[src/rtl/booth_seq_multiplier_if.sv]
// Start/done handshake and operand/result bus of the sequential Booth multiplier.
// Master drives the request side; slave (the multiplier) drives busy, done and product.
interface booth_seq_multiplier_if #(
   parameter int WIDTH = 8
);
   logic                 start;
   logic                 signed_mode;
   logic [WIDTH-1:0]     a;
   logic [WIDTH-1:0]     b;
   logic                 busy;
   logic                 done;
   logic [2*WIDTH-1:0]   product;

   modport master (
      output start, signed_mode, a, b,
      input  busy, done, product
   );

   modport slave (
      input  start, signed_mode, a, b,
      output busy, done, product
   );
endinterface

[src/rtl/booth_seq_multiplier.sv]
// Radix-2 Booth multiplier: one iteration per cycle, done WIDTH+1 cycles after an accepted start.
// start is ignored while busy; no input-to-output combinational path.
module booth_seq_multiplier #(
   parameter int WIDTH = 8
) (
   input  logic                          clk,
   input  logic                          rst_n,
   booth_seq_multiplier_if.slave         mul
);
   localparam int W1 = WIDTH + 1;
   localparam int CW = $clog2(W1 + 1);

   typedef enum logic {
      S_IDLE = 1'b0,
      S_RUN  = 1'b1
   } state_t;

   state_t              r_state;
   state_t              w_state_nxt;
   logic [W1-1:0]       r_m;
   logic [W1-1:0]       r_acc;
   logic [W1-1:0]       r_q;
   logic                r_qm1;
   logic [CW-1:0]       r_cnt;
   logic                r_done;
   logic [2*WIDTH-1:0]  r_product;

   logic                w_accept;
   logic                w_last;
   logic [W1-1:0]       w_a_ext;
   logic [W1-1:0]       w_b_ext;
   logic [W1-1:0]       w_acc_op;
   logic [2*W1:0]       w_shift;

   always_ff @(posedge clk or negedge rst_n) begin
      if (!rst_n) begin
         r_state <= S_IDLE;
      end else begin
         r_state <= w_state_nxt;
      end
   end

   always_comb begin
      w_state_nxt = r_state;
      case (r_state)
         S_IDLE:  if (mul.start) w_state_nxt = S_RUN;
         S_RUN:   if (w_last)    w_state_nxt = S_IDLE;
         default: w_state_nxt = S_IDLE;
      endcase
   end

   always_comb begin
      w_accept = (r_state == S_IDLE) && mul.start;
      w_last   = (r_state == S_RUN) && (r_cnt == CW'(1));
   end

   // Extending by one bit turns both signed and unsigned operands into a signed W1-bit problem.
   assign w_a_ext = {mul.signed_mode & mul.a[WIDTH-1], mul.a};
   assign w_b_ext = {mul.signed_mode & mul.b[WIDTH-1], mul.b};

   always_comb begin
      case ({r_q[0], r_qm1})
         2'b10:   w_acc_op = r_acc - r_m;
         2'b01:   w_acc_op = r_acc + r_m;
         default: w_acc_op = r_acc;
      endcase
      w_shift = {w_acc_op[W1-1], w_acc_op, r_q};
   end

   always_ff @(posedge clk or negedge rst_n) begin
      if (!rst_n) begin
         r_m   <= '0;
         r_acc <= '0;
         r_q   <= '0;
         r_qm1 <= 1'b0;
         r_cnt <= '0;
      end else if (w_accept) begin
         r_m   <= w_a_ext;
         r_acc <= '0;
         r_q   <= w_b_ext;
         r_qm1 <= 1'b0;
         r_cnt <= CW'(W1);
      end else if (r_state == S_RUN) begin
         r_acc <= w_shift[2*W1:W1+1];
         r_q   <= w_shift[W1:1];
         r_qm1 <= w_shift[0];
         r_cnt <= r_cnt - CW'(1);
      end
   end

   // The top two bits of the shifted {ACC,Q} are pure extension and are dropped.
   always_ff @(posedge clk or negedge rst_n) begin
      if (!rst_n) begin
         r_done    <= 1'b0;
         r_product <= '0;
      end else begin
         r_done <= w_last;
         if (w_last) begin
            r_product <= w_shift[2*WIDTH:1];
         end
      end
   end

   assign mul.busy    = (r_state == S_RUN);
   assign mul.done    = r_done;
   assign mul.product = r_product;

endmodule

[src/flat_wrapper.sv]
// flat-port wrapper written by rule: the top's interface ports become plain ports
module booth_seq_multiplier_flat 
#(
   parameter int WIDTH = 8
)
  (clk, rst_n, mul_start, mul_signed_mode, mul_a, mul_b, mul_busy, mul_done, mul_product);
  booth_seq_multiplier_if #(.WIDTH(WIDTH)) mul_i ();
  input  logic clk;
  input  logic rst_n;
  input wire logic [$bits(mul_i.start)-1:0] mul_start;
  input wire logic [$bits(mul_i.signed_mode)-1:0] mul_signed_mode;
  input wire logic [$bits(mul_i.a)-1:0] mul_a;
  input wire logic [$bits(mul_i.b)-1:0] mul_b;
  output wire logic [$bits(mul_i.busy)-1:0] mul_busy;
  output wire logic [$bits(mul_i.done)-1:0] mul_done;
  output wire logic [$bits(mul_i.product)-1:0] mul_product;
  assign mul_i.start = mul_start;
  assign mul_i.signed_mode = mul_signed_mode;
  assign mul_i.a = mul_a;
  assign mul_i.b = mul_b;
  assign mul_busy = mul_i.busy;
  assign mul_done = mul_i.done;
  assign mul_product = mul_i.product;
  booth_seq_multiplier #(.WIDTH(WIDTH)) u_core (.clk(clk), .rst_n(rst_n), .mul(mul_i));
endmodule
[config.mk]
export PLATFORM = asap7
export DESIGN_NAME = booth_seq_multiplier_flat
export DESIGN_NICKNAME = d
export VERILOG_FILES = /design/src/rtl/booth_seq_multiplier_if.sv /design/src/rtl/booth_seq_multiplier.sv /design/src/flat_wrapper.sv
export SDC_FILE = /design/constraint.sdc
export NUM_CORES = 1
export LEC_CHECK = 0
export ABC_AREA = 1
export BUFFER_PORTS_ARGS = -buffer_cell BUFx2_ASAP7_75t_R
export CORE_MARGIN = 3
export CORE_UTILIZATION = 60
export CORNER = WC
export DETAILED_ROUTE_END_ITERATION = 10
export PLACE_DENSITY = 0.79
export SYNTH_ARGS = -nofsm -noshare
export SYNTH_HDL_FRONTEND = slang
export SYNTH_SLANG_ARGS = --single-unit
[constraint.sdc]
# times in ps, capacitances in fF
create_clock -name clk -period 1340 [get_ports clk]
set_clock_uncertainty 10 [all_clocks]
set_input_delay 0 -clock clk [delete_from_list [all_inputs] [get_ports clk]]
set_output_delay 0 -clock clk [all_outputs]
set_load 3 [all_outputs]
==> run summary, run 1 <==
# DRC = 0
gpl congestion = 0.528
CP delay by family, top = buffers and inverters
global-route wire length before repair = 1430 µm
run status = completed
synthesized area = 42.6 µm²
Antenna Nets Post-Route = 0
max incr delay on CP = 191 ps
worst-margin pin slew = 242 ps
Tcrit/Tclk final = 0.509
critical path class = reg -> reg
Max-cap violations = 0
Hold Crit Class = in -> reg
register area share after synthesis = 0.436
crit-path cells = INVx1 > AND5x1 > BUFx2 > NOR2x1 > AOI21x1
post-route setup slack = 658 ps
non-filler cells in the finished layout = 532
Worst setup EP type = flip-flop
CP max FO = 34
drt wl/cell = 1.63 µm
Max-slew headroom = 0.245
maximum clock path buffer count = 2
Tot GR Track Use = 0.0510
Area contributors post-synth = DFFASRHQNx1, NOR2x1, AO21x1
Vias/cell = 5.93
area growth from synthesis to layout = 28.5%
Critical Path RT = 1382 ps
RSZ-0062 raised after global routing = no
Final Power = 267 µW
hpwl dp = 612 µm
Netlist cell types = 28
synth cell count leaders = INVx1, DFFASRHQNx1, NOR2x1
CP max stage cell = DFFASRHQNx1
row cnt = 30
min cycle time layout = 682 ps
Final nets = 493
cts bufs inserted = 5
clock sinks = 49
Fin. Hold Viols = 0
Synth Warn # = 1
# IOs = 38
CP startpoint kind = flip-flop
die width = 14.4 µm
DP Cell Count = 451
detailed-route via count = 3155
pre-CTS setup slack = 686 ps
setup total negative slack = 0 ps
Setup-failing EPs final = 0
initial core utilization = 0.628
flops & latches, synth = 49
layout cell share with drive strength beyond 1 = 0.328
Fmax achieved = 1470 MHz
GRT overflow = 0
clock root cell = BUFx2
cts repair resizes = 0
H-tree Lvls = 2
first-iteration detailed-routing DRC count = 44
area fraction of the dominant cell type after synthesis = 0.436
clock-pin slew on the worst setup and hold paths = 76 ps
CTS tree = built
Post-Syn Instances = 313
pwr/cell area = 4880 mW/mm²
Die Ht = 14.4 µm
LEAKAGE = 487 nW
pin count of the biggest net entering global routing = 35
vias in the first global route = 3046
hold_ws = 10.5 ps
most common cell in the netlist = INVx1
ys flop type = DFFASRHQNx1
routed wire length = 865 µm
Clock Latency Late Sink = 90 ps
VDD IR-drop max = 1490 µV
die area = 208 µm²
post-synth top area cell = DFFASRHQNx1
floorplan core area = 67.8 µm²
# port buffers = 37
drt pass-1 iters = 2
Buf+Inv Stages, Crit Path = 2
Async SR Flop Fraction = 1.00
antenna cells = 0
Arr. time, crit path = 723 ps
syn avg cell area = 0.136 µm²
count of pins over their slew limit = 0
## logic make-up (layout without fill, tap and decap cells)
group,Yosys count,count (layout),share of synthesized area
AO/OA/AOI/OAI,93,93,0.239
AND/OR/NAND/NOR,87,87,0.195
buffers and inverters,71,182,0.0815
flip-flops,49,49,0.436
XOR/XNOR,10,10,0.0380
adder cells (fa/ha/maj),2,2,0.00959
other,1,49,0.00103
## power breakdown
part	internal [mW]	leakage, nW	switching (mW)
clock	0.00632	12.5	0.0114
combinational	0.0814	361	0.0948
sequential	0.0574	113	0.0153
total	0.145	487	0.122
## worst reg2reg max path: stages, from the launching register on
cell	delay (ps)
DFFASRHQNx1	191
INVx1	140
AND5x1	89
BUFx2	122
NOR2x1	67
AOI21x1	27
## area by class of cell
type	instances	area [µm²]
sequential	49	18.6
tap	60	1.75
clock inverter	2	0.204
fill	338	13.1
clock buffer	6	0.569
multi-input combinational	192	20.5
timing repair buffer	112	8.16
inverter	62	2.81
tie	49	2.14
## flip-flops by register name, indices dropped and copies added (netlist names)
name                flops
u_core.mul.busy         1
u_core.mul.product     16
u_core.r_q              9
u_core.r_cnt            4
u_core.r_m              9
u_core.r_qm1            1
u_core.mul.done         1
u_core.r_acc            8
## path summary, 6_finish.rpt
check / depth (start not counted) / endpoint / slack (ps) / start
worst max register to register: 5 / u_core.mul.product[13] / 658 / u_core.mul.busy
min in group asynchronous: 6 / u_core.mul.product[4] / 13 / rst_n
max in group asynchronous: 5 / u_core.r_qm1 / 1235 / rst_n
worst max-delay path: 5 / u_core.mul.product[13] / 658 / u_core.mul.busy
worst min register to register: 1 / u_core.r_cnt[0] / 76 / u_core.r_cnt[0]
worst min-delay path: 5 / u_core.r_m[6] / 10 / mul_start
## stage by stage
step	instance area, µm²	util
after detailed placement	48.6	0.717
after global routing	54.7	0.807
after floorplan	44.7	-
after CTS	54.7	0.807
final	54.7	0.807
after global placement	48.6	0.717
## layout by cell type (no fill, tap or decap), drive strengths merged
| cell | n |
|---|---|
| AND2 | 9 |
| AND3 | 9 |
| AND5 | 1 |
| AO21 | 32 |
| AO22 | 12 |
| AO221 | 1 |
| AOI21 | 12 |
| AOI22 | 1 |
| BUF | 118 |
| DFFASRHQN | 49 |
| FA | 2 |
| INV | 64 |
| NAND2 | 24 |
| NAND3 | 3 |
| NOR2 | 35 |
| NOR3 | 3 |
| OA21 | 7 |
| OA22 | 1 |
| OAI21 | 24 |
| OAI22 | 3 |
| OR3 | 3 |
| TIEHI | 49 |
| XNOR2 | 2 |
| XOR2 | 8 |
## what timing repair did
| item | 4_1_cts | 5_1_grt |
|---|---|---|
| endpoints found under the hold margin | 33 | 0 |
| hold buffers | 73 | 0 |
| setup buffers | 0 | 0 |
## per-layer routing
layer,track usage,up-vias,wire [µm]
M2,0.112,1710,318
M7,0,-,0
M4,0.0172,27,81
M5,0.0190,0,45
M1,-,1260,-
M6,0,0,0
M3,0.100,158,419
(Power assumes the default switching activity.)
==> run 2, diff against run 1 <==
--- a/config.mk
+++ b/config.mk
@@ -8,10 +8,10 @@
 export ABC_AREA = 1
 export BUFFER_PORTS_ARGS = -buffer_cell BUFx2_ASAP7_75t_R
 export CORE_MARGIN = 3
-export CORE_UTILIZATION = 60
+export CORE_UTILIZATION = 59
 export CORNER = WC
 export DETAILED_ROUTE_END_ITERATION = 10
-export PLACE_DENSITY = 0.79
+export PLACE_DENSITY = 0.78
 export SYNTH_ARGS = -nofsm -noshare
 export SYNTH_HDL_FRONTEND = slang
 export SYNTH_SLANG_ARGS = --single-unit
==> constraint.sdc (replaced) <==
# times in ps, capacitances in fF
create_clock -name clk -period 670 [get_ports clk]
set_clock_uncertainty 10 [all_clocks]
set_input_delay 0 -clock clk [delete_from_list [all_inputs] [get_ports clk]]
set_output_delay 0 -clock clk [all_outputs]
set_load 3 [all_outputs]
==> run summary, run 2 (synthesis gave the netlist of run 1 again) <==
CTS tree = built
CP startpoint kind = flip-flop
layout cell share with drive strength beyond 1 = 0.330 (+0.00142)
setup total negative slack = 0 ps (unchanged)
Vias/cell = 5.95 (+0.26%)
floorplan core area = 68.2 µm² (+0.65%)
hpwl dp = 645 µm (+5.5%)
Critical Path RT = 708 ps (-674 ps)
detailed-route via count = 3169 (+0.44%)
max reg flops = 16 (unchanged)
LEAKAGE = 486 nW (-0.18%)
pin count of the biggest net entering global routing = 32 (-8.6%)
clock root cell = BUFx2
CP max FO = 5 (-85%)
# port buffers = 37 (unchanged)
Tot GR Track Use = 0.0530 (+0.00198)
first-iteration detailed-routing DRC count = 74 (+68%)
min cycle time layout = 609 ps (-72.3 ps)
# fillers = 318 (-5.9%)
Final nets = 494 (+0.20%)
routed wl M4 = 92 µm (+14%)
Tcrit/Tclk final = 0.909 (+0.401)
RSZ-0062 raised after global routing = no
row cnt = 30 (unchanged)
leading cell types in the layout, fill and taps excluded = BUFx2, INVx1, DFFASRHQNx1, TIEHIx1, NOR2x1
die width = 14.5 µm (+0.50%)
Max-slew headroom = 0.366 (+0.121)
drt pass-1 iters = 4 (+2)
initial core utilization = 0.624 (-0.00402)
# DRC = 0 (unchanged)
H-tree Lvls = 2 (unchanged)
Setup-failing EPs final = 0 (unchanged)
count of pins over their slew limit = 0 (unchanged)
die area = 210 µm² (+1.0%)
global-route wire length before repair = 1480 µm (+3.4%)
vias in the first global route = 3092 (+1.5%)
clock-pin slew on the worst setup and hold paths = 70 ps (-5 ps)
Clk pwr share = 0.057 (-0.009)
Final Power = 530 µW (+98%)
Clock Latency Late Sink = 85 ps (-4 ps)
Worst setup EP type = flip-flop
wl on M2 = 306 µm (-3.8%)
Fin. Hold Viols = 0 (unchanged)
maximum clock path buffer count = 2 (unchanged)
run status = completed
switching power = 242 µW (+100%)
Die Ht = 14.5 µm (+0.50%)
most common cell after layout, fill and taps aside = BUFx2
cts bufs inserted = 5 (unchanged)
hold path depth = 5 (unchanged)
routed wire length = 893 µm (+3.2%)
Worst R2R Path Depth = 10 (+5)
VDD IR-drop max = 3070 µV (+110%)
sequential share of power = 0.269 (-0.004)
gpl congestion = 0.540 (+2.2%)
WL M3 = 453 µm (+8.1%)
cts repair resizes = 0 (unchanged)
Antenna Nets Post-Route = 0 (unchanged)
Fmax achieved = 1640 MHz (+12%)
critical path class = reg -> reg
hold_ws = 4.24 ps (-6.22 ps)
antenna cells = 0 (unchanged)
final core area utilization = 0.801 (-0.00624)
Max-cap violations = 0 (unchanged)
Hold Crit Class = in -> reg
cell-internal power = 287 µW (+98%)
worst-margin pin slew = 203 ps (-38.6 ps)
Comb power frac = 0.675 (+0.014)
drt wl/cell = 1.68 µm (+3.0%)
GRT overflow = 0 (unchanged)
pwr/cell area = 9690 mW/mm² (+99%)
# IOs = 38 (unchanged)
sw frac = 0.458 (+0.00276)
Arr. time, crit path = 648 ps (-76 ps)
area growth from synthesis to layout = 28.3%
clock sinks = 49 (unchanged)
==> run 2: changes by cell type in the layout (fill, tap and decap cells not counted), sizes merged <==
cell  delta
BUF      +1
==> run 2: stage by stage <==
stage | std cells | worst slack [ps] | cell area (µm²)
final | 533 | 60.7 | 54.6
after global routing | 533 | 32.1 | 54.6
after CTS | 533 | 57.0 | 54.6
after detailed placement | 454 | 70.4 | 48.9
after global placement | 454 | 84.4 | 48.9
after floorplan | 361 | 74.5 | 44.7
==> run 2: final cells by class <==
cell class / count / area, µm² / area share
clock buffers: 6 / 0.437 / 0.00800
multi-input cells: 192 / 20.5 / 0.375
well taps: 60 / 1.75 / 0.0320
clock inverters: 2 / 0.175 / 0.00320
inverters: 62 / 2.81 / 0.0515
flip-flops and latches: 49 / 18.6 / 0.340
repair buffers: 113 / 8.25 / 0.151
tie cells: 49 / 2.14 / 0.0392
==> run 2: final timing paths <==
check                                startpoint                endpoint  slack, ps
worst max-delay path              u_core.r_m[0]         u_core.r_acc[4]         61
worst min-delay path            mul_signed_mode           u_core.r_q[8]          4
worst max register to register    u_core.r_m[0]         u_core.r_acc[4]         61
worst min register to register  u_core.r_cnt[0]         u_core.r_cnt[0]         78
max in group asynchronous                 rst_n         u_core.r_acc[4]        563
min in group asynchronous                 rst_n  u_core.mul.product[14]          5
==> run 2: worst max-delay path, cell delays in order, from the launching register on <==
cell         delay, ps
DFFASRHQNx1        138
INVx1               39
NAND2x1             20
XOR2x2              45
FAx1                67
FAx1                62
NAND3x1             53
OAI21x1             30
XOR2x2              45
OA21x2              40
OAI22x1             22
==> run 2: power groups by stage <==
stage	registers [mW]	logic, mW	clock network [mW]
5_1_grt	0.145	0.378	0.0321
3_3_place_gp	0.143	0.332	0
2_1_floorplan	0.141	0.296	0
4_1_cts	0.142	0.358	0.0305
3_5_place_dp	0.144	0.336	0
6_report	0.142	0.357	0.0300
==> run 2: what timing repair did <==
| action | in CTS | in global routing |
|---|---|---|
| hold buffers | 71 | 0 |
| setup buffers | 0 | 0 |
| hold endpoints to repair | 49 | 0 |
==> run 2: per-layer routing <==
layer,GRT usage,vias up
M1,-,1262
M2,0.110,1699
M3,0.110,179
M4,0.0181,27
M5,0.0173,2
M6,0,0
M7,0,-
==> run 3, diff against run 2 <==
--- a/config.mk
+++ b/config.mk
@@ -5,11 +5,11 @@
 export SDC_FILE = /design/constraint.sdc
 export NUM_CORES = 1
 export LEC_CHECK = 0
-export ABC_AREA = 1
 export BUFFER_PORTS_ARGS = -buffer_cell BUFx2_ASAP7_75t_R
 export CORE_MARGIN = 3
 export CORE_UTILIZATION = 59
 export CORNER = WC
+export CTS_CLUSTER_SIZE = 8
 export DETAILED_ROUTE_END_ITERATION = 10
 export PLACE_DENSITY = 0.78
 export SYNTH_ARGS = -nofsm -noshare
==> run summary, run 3 <==
flops & latches, synth = 49 (unchanged)
routed wire length = 936 µm (+4.8%)
leading cell types in the layout, fill and taps excluded = BUFx2, DFFASRHQNx1, TIEHIx1
R2R Setup Slk = 35 ps (-26 ps)
Post-Syn Instances = 312 (-0.32%)
cts repair resizes = 0 (unchanged)
floorplan core area = 71.9 µm² (+5.3%)
drt wl/cell = 1.79 µm (+6.6%)
Fin. Hold Viols = 0 (unchanged)
Clk pwr share = 0.059 (+0.002)
most common cell after layout, fill and taps aside = BUFx2
synthesized area = 44.1 µm² (+3.5%)
Hold EP = u_core.r_q[8]
synth cell count leaders = DFFASRHQNx1, INVx1, NAND2x1
first-iteration detailed-routing DRC count = 159 (+110%)
clock-pin slew on the worst setup and hold paths = 79 ps (+8 ps)
Critical Path RT = 721 ps (+13 ps)
worst hold start = mul_signed_mode
most common cell in the netlist = DFFASRHQNx1
post-synth top area cell = DFFASRHQNx1
syn avg cell area = 0.141 µm² (+3.8%)
Worst R2R Path Depth = 11 (+1)
register area share after synthesis = 0.422 (-0.0146)
ys flop type = DFFASRHQNx1
Synth Warn # = 1 (unchanged)
cell-internal power = 319 µW (+11%)
die area = 214 µm² (+2.0%)
initial core utilization = 0.613 (-0.0110)
Die Ht = 14.6 µm (+1.0%)
hpwl dp = 632 µm (-2.1%)
GRT overflow = 0 (unchanged)
VDD IR-drop max = 2670 µV (-13%)
Comb power frac = 0.654 (-0.021)
clock root cell = BUFx2
# fillers = 345 (+8.5%)
pwr/cell area = 9960 mW/mm² (+2.8%)
Hold Crit Class = in -> reg
clock sinks = 49 (unchanged)
area fraction of the dominant cell type after synthesis = 0.422 (-0.0146)
CP max FO = 9 (+4)
Fmax achieved = 1570 MHz (-4.1%)
CP max stage cell = DFFASRHQNx1
Worst R2R Start = u_core.r_qm1
pin count of the biggest net entering global routing = 34 (+6.3%)
hold_ws = 3.81 ps (-0.425 ps)
sequential share of power = 0.287 (+0.018)
# IOs = 38 (unchanged)
Max-slew headroom = 0.323 (-0.0430)
Netlist cell types = 34 (+21%)
Antenna Nets Post-Route = 0 (unchanged)
min cycle time layout = 635 ps (+25.8 ps)
# port buffers = 37 (unchanged)
max incr delay on CP = 114 ps (-24 ps)
Async SR Flop Fraction = 1.00 (unchanged)
Max-cap violations = 0 (unchanged)
row cnt = 31 (+3.3%)
worst-margin pin slew = 217 ps (+13.8 ps)
RSZ-0062 raised after global routing = no
layout cell share with drive strength beyond 1 = 0.420 (+0.0901)
die width = 14.6 µm (+1.0%)
Tcrit/Tclk final = 0.948 (+0.0385)
vias in the first global route = 3080 (-0.39%)
sw frac = 0.422 (-0.0360)
count of pins over their slew limit = 0 (unchanged)
cts bufs inserted = 5 (unchanged)
Worst setup EP type = flip-flop
Arr. time, crit path = 686 ps (+39 ps)
max reg flops = 16 (unchanged)
Vias/cell = 6.58 (+11%)
area growth from synthesis to layout = 25.8%
switching power = 233 µW (-3.9%)
LEAKAGE = 508 nW (+4.5%)
# DRC = 0 (unchanged)
maximum clock path buffer count = 2 (unchanged)
Clock Latency Late Sink = 89 ps (+4 ps)
Tot GR Track Use = 0.0522 (-0.000780)
critical path class = reg -> reg
global-route wire length before repair = 1480 µm (+0.41%)
worst reg2reg path endpoint = u_core.r_acc[4]
setup total negative slack = 0 ps (unchanged)
crit-path cells = INVx2 > AO21x1 > XOR2x2 > FAx1 > FAx1 > INVx1 > MAJx2 > MAJx2 > XOR2x2 > AND4x1 > OR3x1
antenna cells = 0 (unchanged)
detailed-route via count = 3448 (+8.8%)
CP startpoint kind = flip-flop
Setup-failing EPs final = 0 (unchanged)
CTS tree = built
gpl congestion = 0.530 (-1.8%)
drt pass-1 iters = 3 (-1)
Area contributors post-synth = DFFASRHQNx1, NAND2x1, OA21x2
hold path depth = 5 (unchanged)
Final nets = 483 (-2.2%)
H-tree Lvls = 2 (unchanged)
run status = completed
## run 3: cell count changes after synthesis, sizes merged, moves of 12 or more
cell,before,now
INV,62,36
OAI21,24,6
NOR2,35,7
OA21,7,24
OA211,0,12
XNOR2,2,14
## run 3: worst max-delay path by stage
stage / startpoint / to / cells past startpoint
6_report: u_core.r_qm1 / u_core.r_acc[4] / 11
5_1_grt: u_core.r_qm1 / u_core.r_acc[4] / 11
4_1_cts: u_core.r_qm1 / u_core.r_acc[4] / 11
3_5_place_dp: u_core.r_qm1 / u_core.r_acc[4] / 11
3_3_place_gp: u_core.r_qm1 / u_core.r_acc[4] / 11
2_1_floorplan: u_core.r_q[0] / u_core.r_acc[4] / 10
## run 3: repair_timing
| item | CTS | global route |
|---|---|---|
| hold buffers | 64 | 1 |
| endpoints found under the hold margin | 40 | 1 |
| setup buffers | 0 | 0 |
| endpoints found under the setup margin | 0 | 0 |
## run 3: cell type report
type                       count  area (µm²)  area share
clock buffer                   5       0.365     0.00658
inverter                      36        1.59      0.0287
multi-input combinational    209        22.5       0.407
tie                           49        2.14      0.0387
clock inverter                 3       0.306     0.00552
sequential                    49        18.6       0.335
tap                           62        1.81      0.0326
timing repair buffer         111        8.11       0.146
## run 3: cell families (layout without fill, tap and decap cells)
logic type	Yosys count	count (layout)	share of synthesized area
and+or+nand+nor	97	97	0.201
DFF	49	49	0.422
AOI/OAI and AO/OA	87	87	0.219
xor gates and xnor gates	19	19	0.0702
adders and majority gates	6	6	0.0212
buffers and inverters	53	155	0.0659
other	1	49	0.000993
## run 3: metal layers
metal / vias to the layer above / GRT usage / wire (µm) / share of wire
M2: 1898 / 0.109 / 311 / 0.33
M4: 22 / 0.0231 / 120 / 0.13
M7: - / 0 / 0 / 0
M1: 1307 / - / - / -
M6: 0 / 0 / 0 / 0
M5: 0 / 0.0112 / 25 / 0.027
M3: 221 / 0.109 / 478 / 0.51
## run 3: metrics by stage
step | instances | utilization | worst slack (ps) | power, mW | cell area (µm²)
floorplan | 360 | - | 67.8 | 0.466 | 46.2
global placement | 451 | 0.696 | 63.9 | 0.504 | 50.0
detailed placement | 451 | 0.696 | 54.8 | 0.509 | 50.0
CTS | 523 | 0.770 | 41.4 | 0.550 | 55.4
global route | 524 | 0.771 | 21.2 | 0.575 | 55.4
finish | 524 | 0.771 | 34.9 | 0.552 | 55.4
## run 3: critical path, delay by kind of cell, from the launching register on
family,cells,cell delay [ps]
buffers and inverters,2,57
adders and majority gates,4,201
and+or+nand+nor,2,74
xor gates and xnor gates,2,114
DFF,1,114
AOI/OAI and AO/OA,1,39
## run 3: power by group through the flow
stage / registers [mW] / clock network [mW] / logic, mW
floorplan: 0.153 / 0 / 0.313
global route: 0.161 / 0.0346 / 0.379
detailed placement: 0.160 / 0 / 0.349
global placement: 0.159 / 0 / 0.344
CTS: 0.158 / 0.0326 / 0.360
finish: 0.158 / 0.0328 / 0.361
